<file path="src/rtl/dma_pkg.sv">
// dma_pkg: shared types and constants for the DMA read scheduler.
// Words are 4 bytes, so address bits [1:0] must be zero on a legal range.
package dma_pkg;

    // Scheduler FSM states; also visible on the top's dbg_state port.
    typedef enum logic [2:0] {
        IDLE   = 3'd0,
        LAUNCH = 3'd1,
        RUN    = 3'd2,
        DONE   = 3'd3,
        ERR    = 3'd4
    } state_e;

    localparam int WORD_BYTES     = 4;
    localparam int ADDR_LSB       = 2;
    localparam int BEAT_W         = 31;
    localparam int DEFAULT_ADDR_W = 32;

endpackage

</file>
<file path="src/rtl/dma_rr_arbiter.sv">
// dma_rr_arbiter: combinational round-robin pick over NUM_CH requesters.
// The caller owns the priority pointer; this block only scans from it.
module dma_rr_arbiter #(
    parameter int NUM_CH = 4
) (
    input  logic [NUM_CH-1:0]         req_i,
    input  logic [$clog2(NUM_CH)-1:0] ptr_i,
    output logic [NUM_CH-1:0]         grant_o,
    output logic [$clog2(NUM_CH)-1:0] idx_o,
    output logic                      valid_o
);

    localparam int IDX_W = $clog2(NUM_CH);
    localparam int CW    = IDX_W + 1;
    localparam logic [CW-1:0] WRAP = CW'(NUM_CH);

    logic [CW-1:0] cand;
    logic          found;

    // Scan channels starting at ptr, wrapping at NUM_CH; first requester wins.
    always_comb begin
        grant_o = '0;
        idx_o   = '0;
        found   = 1'b0;
        cand    = '0;
        for (int i = 0; i < NUM_CH; i++) begin
            cand = {1'b0, ptr_i} + CW'(i);
            if (cand >= WRAP) begin
                cand = cand - WRAP;
            end
            if (!found && req_i[cand[IDX_W-1:0]]) begin
                found                     = 1'b1;
                grant_o[cand[IDX_W-1:0]]  = 1'b1;
                idx_o                     = cand[IDX_W-1:0];
            end
        end
    end

    assign valid_o = found;

endmodule

</file>
<file path="src/rtl/dma_read_scheduler.sv">
// dma_read_scheduler: round-robin front end and sequencer for the DMA read
// engine. Picks a requesting channel, checks its word-aligned address range,
// pulses rd_start, then counts rd_data_valid beats until the range is read.
// Optional: define DMA_SCHED_TIMEOUT_EN to abort a transfer that sees
// TIMEOUT_CYC consecutive cycles without a beat while running.
//
// Engine handshake: rd_start is a single-cycle pulse with rd_start_addr /
// rd_end_addr valid in the same cycle and held until the next launch; the
// engine answers with one rd_data_valid strobe per word and has no
// backpressure, so every strobe seen in RUN is one word delivered.
module dma_read_scheduler
    import dma_pkg::*;
#(
    parameter int NUM_CH      = 4,
    parameter int ADDR_W      = DEFAULT_ADDR_W,
    parameter int TIMEOUT_CYC = 1024
) (
    input  logic                     clk,
    input  logic                     rst_n,
    input  logic [NUM_CH-1:0]        ch_req,
    input  logic [NUM_CH*ADDR_W-1:0] ch_start_addr,
    input  logic [NUM_CH*ADDR_W-1:0] ch_end_addr,
    output logic [NUM_CH-1:0]        ch_grant,
    output logic [NUM_CH-1:0]        ch_done,
    output logic [NUM_CH-1:0]        ch_err,
    output logic                     busy,
    output logic                     rd_start,
    output logic [ADDR_W-1:0]        rd_start_addr,
    output logic [ADDR_W-1:0]        rd_end_addr,
    input  logic                     rd_data_valid,
    output state_e                   dbg_state
);

    localparam int IDX_W = $clog2(NUM_CH);

    // Elaboration-time parameter sanity.
    if (NUM_CH < 2 || NUM_CH > 8) begin : g_bad_num_ch
        $error("dma_read_scheduler: NUM_CH must be 2..8");
    end
    if (TIMEOUT_CYC < 1) begin : g_bad_timeout
        $error("dma_read_scheduler: TIMEOUT_CYC must be at least 1");
    end

    state_e                  state_q;
    logic [IDX_W-1:0]        ptr_q;
    logic [IDX_W-1:0]        ch_q;
    logic [BEAT_W-1:0]       beats_q;
    logic [BEAT_W-1:0]       beat_cnt_q;
    logic [NUM_CH-1:0]       ch_grant_q;
    logic [NUM_CH-1:0]       ch_done_q;
    logic [NUM_CH-1:0]       ch_err_q;
    logic                    rd_start_q;
    logic [ADDR_W-1:0]       rd_start_addr_q;
    logic [ADDR_W-1:0]       rd_end_addr_q;

`ifdef DMA_SCHED_TIMEOUT_EN
    localparam int TO_W = $clog2(TIMEOUT_CYC + 1);
    logic [TO_W-1:0]         idle_cnt_q;
    logic [TO_W-1:0]         idle_cnt_d;
`endif

    logic [NUM_CH-1:0]       arb_grant;
    logic [IDX_W-1:0]        arb_idx;
    logic                    arb_valid;

    logic [ADDR_W-1:0]       sel_start_d;
    logic [ADDR_W-1:0]       sel_end_d;
    logic [BEAT_W-1:0]       beats_d;
    logic                    range_bad_d;
    logic [BEAT_W-1:0]       beat_cnt_d;
    logic [IDX_W-1:0]        ptr_d;
    logic [NUM_CH-1:0]       ch_oh;

    dma_rr_arbiter #(
        .NUM_CH (NUM_CH)
    ) u_arb (
        .req_i   (ch_req),
        .ptr_i   (ptr_q),
        .grant_o (arb_grant),
        .idx_o   (arb_idx),
        .valid_o (arb_valid)
    );

    // Address range of the arbitration winner, its word count and legality.
    always_comb begin
        sel_start_d = ch_start_addr[arb_idx*ADDR_W +: ADDR_W];
        sel_end_d   = ch_end_addr[arb_idx*ADDR_W +: ADDR_W];
        beats_d     = BEAT_W'((sel_end_d - sel_start_d) >> ADDR_LSB) + BEAT_W'(1);
        range_bad_d = (sel_start_d[ADDR_LSB-1:0] != '0) ||
                      (sel_end_d[ADDR_LSB-1:0] != '0) ||
                      (sel_end_d < sel_start_d);
    end

    // Beat count after this cycle's strobe, next pointer and one-hot channel.
    always_comb begin
        beat_cnt_d = beat_cnt_q + BEAT_W'(1);
        ptr_d      = (ch_q == IDX_W'(NUM_CH - 1)) ? '0 : ch_q + IDX_W'(1);
        ch_oh      = '0;
        ch_oh[ch_q] = 1'b1;
    end

`ifdef DMA_SCHED_TIMEOUT_EN
    // Consecutive beat-less cycles including the current one.
    always_comb begin
        idle_cnt_d = idle_cnt_q + TO_W'(1);
    end
`endif

    // Scheduler FSM with registered pulse outputs and latched transfer data.
    always_ff @(posedge clk or negedge rst_n) begin
        if (!rst_n) begin
            state_q         <= IDLE;
            ptr_q           <= '0;
            ch_q            <= '0;
            beats_q         <= '0;
            beat_cnt_q      <= '0;
            ch_grant_q      <= '0;
            ch_done_q       <= '0;
            ch_err_q        <= '0;
            rd_start_q      <= 1'b0;
            rd_start_addr_q <= '0;
            rd_end_addr_q   <= '0;
`ifdef DMA_SCHED_TIMEOUT_EN
            idle_cnt_q      <= '0;
`endif
        end else begin
            ch_grant_q <= '0;
            ch_done_q  <= '0;
            ch_err_q   <= '0;
            rd_start_q <= 1'b0;
            case (state_q)
                IDLE: begin
                    if (arb_valid) begin
                        ch_q    <= arb_idx;
                        beats_q <= beats_d;
                        if (range_bad_d) begin
                            ch_err_q <= arb_grant;
                            state_q  <= ERR;
                        end else begin
                            ch_grant_q      <= arb_grant;
                            rd_start_q      <= 1'b1;
                            rd_start_addr_q <= sel_start_d;
                            rd_end_addr_q   <= sel_end_d;
                            state_q         <= LAUNCH;
                        end
                    end
                end
                LAUNCH: begin
                    // A strobe coinciding with rd_start is not counted.
                    beat_cnt_q <= '0;
`ifdef DMA_SCHED_TIMEOUT_EN
                    idle_cnt_q <= '0;
`endif
                    state_q    <= RUN;
                end
                RUN: begin
                    if (rd_data_valid) begin
                        beat_cnt_q <= beat_cnt_d;
`ifdef DMA_SCHED_TIMEOUT_EN
                        idle_cnt_q <= '0;
`endif
                        if (beat_cnt_d == beats_q) begin
                            ch_done_q <= ch_oh;
                            state_q   <= DONE;
                        end
                    end
`ifdef DMA_SCHED_TIMEOUT_EN
                    else if (idle_cnt_d == TO_W'(TIMEOUT_CYC)) begin
                        ch_err_q <= ch_oh;
                        state_q  <= ERR;
                    end else begin
                        idle_cnt_q <= idle_cnt_d;
                    end
`endif
                end
                DONE: begin
                    ptr_q   <= ptr_d;
                    state_q <= IDLE;
                end
                ERR: begin
                    ptr_q   <= ptr_d;
                    state_q <= IDLE;
                end
                default: begin
                    state_q <= IDLE;
                end
            endcase
        end
    end

    assign ch_grant      = ch_grant_q;
    assign ch_done       = ch_done_q;
    assign ch_err        = ch_err_q;
    assign rd_start      = rd_start_q;
    assign rd_start_addr = rd_start_addr_q;
    assign rd_end_addr   = rd_end_addr_q;
    assign busy          = (state_q != IDLE);
    assign dbg_state     = state_q;

endmodule

</file>
<file path="config.mk">
export PLATFORM = ihp-sg13g2
export DESIGN_NAME = dma_read_scheduler
export DESIGN_NICKNAME = d
export VERILOG_FILES = /design/src/rtl/dma_pkg.sv /design/src/rtl/dma_rr_arbiter.sv /design/src/rtl/dma_read_scheduler.sv
export SDC_FILE = /design/constraint.sdc
export NUM_CORES = 1
export LEC_CHECK = 0
export BUFFER_PORTS_ARGS = -buffer_cell sg13g2_buf_4
export CORE_MARGIN = 24
export CORE_UTILIZATION = 51
export CTS_CLUSTER_DIAMETER = 60
export CTS_CLUSTER_SIZE = 8
export DETAILED_ROUTE_END_ITERATION = 8
export PLACE_DENSITY_LB_ADDON = 0.08
export SLEW_MARGIN = 25
export SYNTH_ARGS = -nofsm -noshare
export SYNTH_HDL_FRONTEND = slang
export SYNTH_SLANG_ARGS = --single-unit
</file>
<file path="constraint.sdc">
create_clock -name clk -period 3.6 [get_ports clk]
set_input_delay 0.72 -clock clk [delete_from_list [all_inputs] [get_ports clk]]
set_output_delay 0.72 -clock clk [all_outputs]
set_load 0.1 [all_outputs]
</file>
==> results.md <==
Run status:
- The run finished, with violations left.
- The checks that failed: fanout limit.

Placement:
- OpenSTA, run right after detailed placement, puts the worst setup slack at -0.309 ns.
- The standard cell area after detailed placement is 28600 µm².
- The post-detailed-placement half-perimeter wirelength is 47400 µm.
- The congestion estimate from routability-driven global placement came to 0.624.
- The port buffer count is 343.

GRT:
- The via count of the first global-routing pass is 12420.
- Entering global routing, the biggest net connects 17 pins.
- The total overflow reported by the global router is 0.
- Global routing used 10.9% of the available tracks across all layers.
- The initial antenna violation count was 0.
- The first global-routing pass estimated 84900 µm of wire.

STA:
- The worst pin sits at a relative slew slack of 79.4%.
- The final period demand of the worst path is 3.44 ns.
- The max-fanout violation count is 1.
- The final setup violation count is 0.
- The fmax is 0.291 GHz.
- The number of max-slew violations in the final report was 0.
- The post-route fraction of the period consumed by the critical path is 95.6%.
- Across the routed clock network, the largest skew measured is 0.00800 ns.
- The count of final hold-check violations is 0.
- Setup repair after global routing could not meet its margin everywhere.
- The slew at the pin closest to its max-slew limit is 0.517 ns.
- Across all hold checks on the routed design, the worst slack comes to 0.277 ns.
- In the post-route analysis, the smallest setup slack over all paths is 0.160 ns.

Yosys:
- The dominant synthesized flop cell is sg13g2_dfrbpq_1.
- For this run, the number of Yosys warnings is 1.
- The post-synthesis cell count is 1419.
- The count of state elements after synthesis is 146.
- The synthesized design spends more area on one cell type than any other, namely sg13g2_dfrbpq_1.
- The post-synth net total is 1682.
- The area fraction of the dominant cell type after synthesis is 31.8%.
- The mean area per synthesized cell is 15.9 µm².
- Among all cell types in the netlist, the one instantiated most often is sg13g2_dfrbpq_1.
- Sequential cells were found to cover 31.8% of the synthesized design area.
- The post-synthesis cell type count is 40.
- Sorting the synthesized cells by area gives the leading types as sg13g2_dfrbpq_1 (32%), sg13g2_mux4_1 (13%), sg13g2_mux2_1 (5.7%).
- The commonest cells after synthesis are sg13g2_dfrbpq_1 (146), sg13g2_o21ai_1 (125), sg13g2_nand2_1 (114), sg13g2_buf_1 (106), sg13g2_inv_1 (94).
- The mapped netlist covers 22500 µm².

Setup path:
- The terminus of the critical flop-to-flop path is rd_end_addr[19].
- The critical path's largest stage delay is 0.27 ns.
- The kind of start point of the critical path is a primary input.
- For the worst setup path, the data required time is 3.85 ns.
- The largest fanout of any net on the critical path is 7.
- The cell type group with the largest total delay on the critical path is simple AND/OR/NAND/NOR gates.
- The critical path's most frequent cell is sg13g2_buf_16.
- The worst reg-to-reg setup slack is 0.25 ns.
- The number of cells on the worst reg-to-reg path is 24.
- The number of cells on the critical path is 25.
- STA classifies the critical path endpoint as a flip-flop.
- The critical-path cell with the highest stage delay is sg13g2_and3_2.
- The path type of the worst setup path is primary input to flip-flop.
- The source of the worst register-to-register timing path is ptr_q[1].
- The number of buffers and inverters on the critical path is 9.
- The worst path arrival time is 3.69 ns.

Worst hold path:
- The endpoint of the worst hold path is rd_start_addr[1].
- The number of cells traversed by the worst hold path is 1.
- In this run the most critical hold path is launched from rd_start_addr[1].
- The path class of the lowest-slack min-delay path is flip-flop to flip-flop.

Die:
- The number of tap cells inserted is 0.
- The floorplan step defined a die boundary enclosing 66600 µm².
- The total area inside the core boundary comes to 42800 µm².
- From bottom edge to top edge, the die measures 258 µm.
- The floorplan step set the die width to 258 µm.
- The initialized floorplan defines 54 standard-cell rows.
- The effective utilization at floorplan is 52.6%.
- The number of placed I/O pins is 344.

Routing:
- Summing over every cut layer, the via total after detailed routing is 11740.
- Before antenna repair, the detailed router went through 4 iterations.
- The post-detailed-route DRC marker count is 0.
- The per-cell routed wire length is 27.4 µm.
- The length of routed Metal3 wiring is 26200 µm.
- The via density per instance is 5.76.
- The routed length on Metal4 is 734 µm.
- The iteration-0 DRC count of the detailed router is 487.
- The detailed router put a total of 28800 µm of wire on Metal2.
- For this block, the routed nets add up to 55800 µm of wire.
- The remaining antenna violation count after routing is 0.

Finish:
- The net count of the finished layout is 2289.
- The layout overhead on the synthesized area is 36.1%.
- The antenna cell count is 0.
- After filler insertion, the fill cell instance count of the layout stands at 1997.
- With fillers left out, the area of the finished cells amounts to 30600 µm².
- Of the cells placed in the final design, the portion with a size suffix greater than 1 is 24.3%.
- The fraction of the core area covered by cells at the end of the flow is 71.6%.

Clock network:
- The clock passes through at most 3 buffers.
- Clock-pin slew was measured on the worst setup and hold paths at 0.03 ns.
- The CTS tree is done.
- The root buffer selected by CTS is sg13g2_buf_8.
- The H-tree was split into 5 levels.
- The TritonCTS buffer count is 49.
- Counting every sink on the clock net gives 146.
- The later pin in the worst-skew pair is clocked with a latency of 0.37 ns.

Power and ir drop:
- The worst ir drop on vdd is 10400 µV.
- In this run the static leakage power is 1020 nW.
- Power spread over the standard cell area amounts to 403 nW/µm².
- The sum of internal, switching and leakage power is 0.0123 W.

Flow run:
- The max capacitance violation total is 0.
-- layout by cell type, fill, tap and decap left out, types with 12 or more instances in the layout --
master / instances
sg13g2_buf_4: 350
sg13g2_buf_1: 332
sg13g2_dfrbpq_1: 146
sg13g2_o21ai_1: 125
sg13g2_nand2_1: 114
sg13g2_inv_1: 108
sg13g2_nor2_1: 82
sg13g2_mux4_1: 77
sg13g2_xnor2_1: 71
sg13g2_mux2_1: 71
sg13g2_a21oi_1: 56
sg13g2_nand2b_1: 54
sg13g2_buf_8: 54
sg13g2_nand3_1: 47
sg13g2_nor2b_1: 34
sg13g2_nor3_1: 29
sg13g2_and2_1: 29
sg13g2_buf_2: 27
sg13g2_buf_16: 26
sg13g2_a21o_1: 25
sg13g2_a221oi_1: 24
sg13g2_xor2_1: 21
sg13g2_a22oi_1: 19
sg13g2_nor4_1: 18
sg13g2_nand4_1: 15
sg13g2_nand3b_1: 12
-- what timing repair did --
action                     CTS  global route
gates resized for setup      0            32
setup endpoints to repair    0            77
hold buffers                 0             0
setup buffers                0            21
-- worst register-to-register path, stage by stage, from the launching register on --
cell             delay, ns
sg13g2_dfrbpq_1       0.22
sg13g2_or2_2          0.17
sg13g2_a21o_1         0.12
sg13g2_nand3_1        0.06
sg13g2_buf_8          0.09
sg13g2_buf_16         0.08
sg13g2_buf_16         0.08
sg13g2_buf_16         0.08
sg13g2_mux4_1         0.25
sg13g2_buf_1          0.10
sg13g2_buf_2          0.10
sg13g2_nand2b_1       0.06
sg13g2_nand2_1        0.08
sg13g2_a221oi_1       0.12
sg13g2_a221oi_1       0.15
sg13g2_and3_1         0.12
sg13g2_o21ai_1        0.14
sg13g2_nand2_2        0.10
sg13g2_a221oi_1       0.20
sg13g2_nor3_2         0.07
sg13g2_o21ai_1        0.18
sg13g2_and3_2         0.27
sg13g2_buf_16         0.12
sg13g2_buf_1          0.08
sg13g2_mux2_1         0.16
-- sequential cells by signal, indices dropped and copies added (netlist names) --
name	flops
ptr_q	2
rd_start_addr	32
ch_done	4
rd_start	1
ch_q	2
rd_end_addr	32
ch_grant	4
beat_cnt_q	31
beats_q	31
ch_err	4
dbg_state	3
-- metrics by stage --
step           TNS [ns]  std cells
2_1_floorplan   -0.0924       1419
3_5_place_dp     -17.68       1955
4_1_cts               0       2018
6_report              0       2038
5_1_grt          -0.273       2038
3_3_place_gp     -12.69       1955
-- cells by family after synthesis --
| kind of cell | Yosys count | synth area share [%] |
|---|---|---|
| buffers and inverters | 278 | 11.9 |
| multiplexers | 148 | 18.8 |
| flip-flops | 146 | 31.8 |
| XOR/XNOR | 92 | 5.93 |
| AND/OR/NAND/NOR | 500 | 20.1 |
| AO/OA/AOI/OAI | 255 | 11.5 |
-- worst max path at each step --
stage | start | slack, ns | end
final | ch_req[2] | 0.16 | rd_end_addr[19]
after CTS | ch_req[2] | 0.06 | rd_start_addr[0]
after global routing | ch_req[2] | -0.02 | rd_start_addr[6]
after floorplan | ch_req[3] | -0.05 | beats_q[23]
after global placement | ch_req[3] | -0.24 | rd_start_addr[30]
after detailed placement | ch_req[2] | -0.31 | rd_end_addr[0]
-- metal layers --
layer | up-vias | global-route usage (%) | share of wire, %
Metal5 | - | 0 | 0.020
Metal1 | 6311 | - | -
Metal3 | 141 | 18.9 | 47
Metal4 | 3 | 0.0327 | 1.3
Metal2 | 5285 | 25.4 | 52
-- power by group --
group	switching (W)	internal, W
Clock	0.000605	0.00133
Sequential	0.000235	0.00295
Combinational	0.00389	0.00333
Total	0.00473	0.00761
-- final cells by class --
type / count / area, µm² / area share [%]
Sequential cell: 146 / 7150 / 23.3
Clock inverter: 14 / 76.2 / 0.249
Inverter: 94 / 512 / 1.67
Timing Repair Buffer: 740 / 8680 / 28.3
Clock buffer: 49 / 1500 / 4.91
Multi-Input combinational cell: 995 / 12700 / 41.5
(Power assumes the default switching activity.)
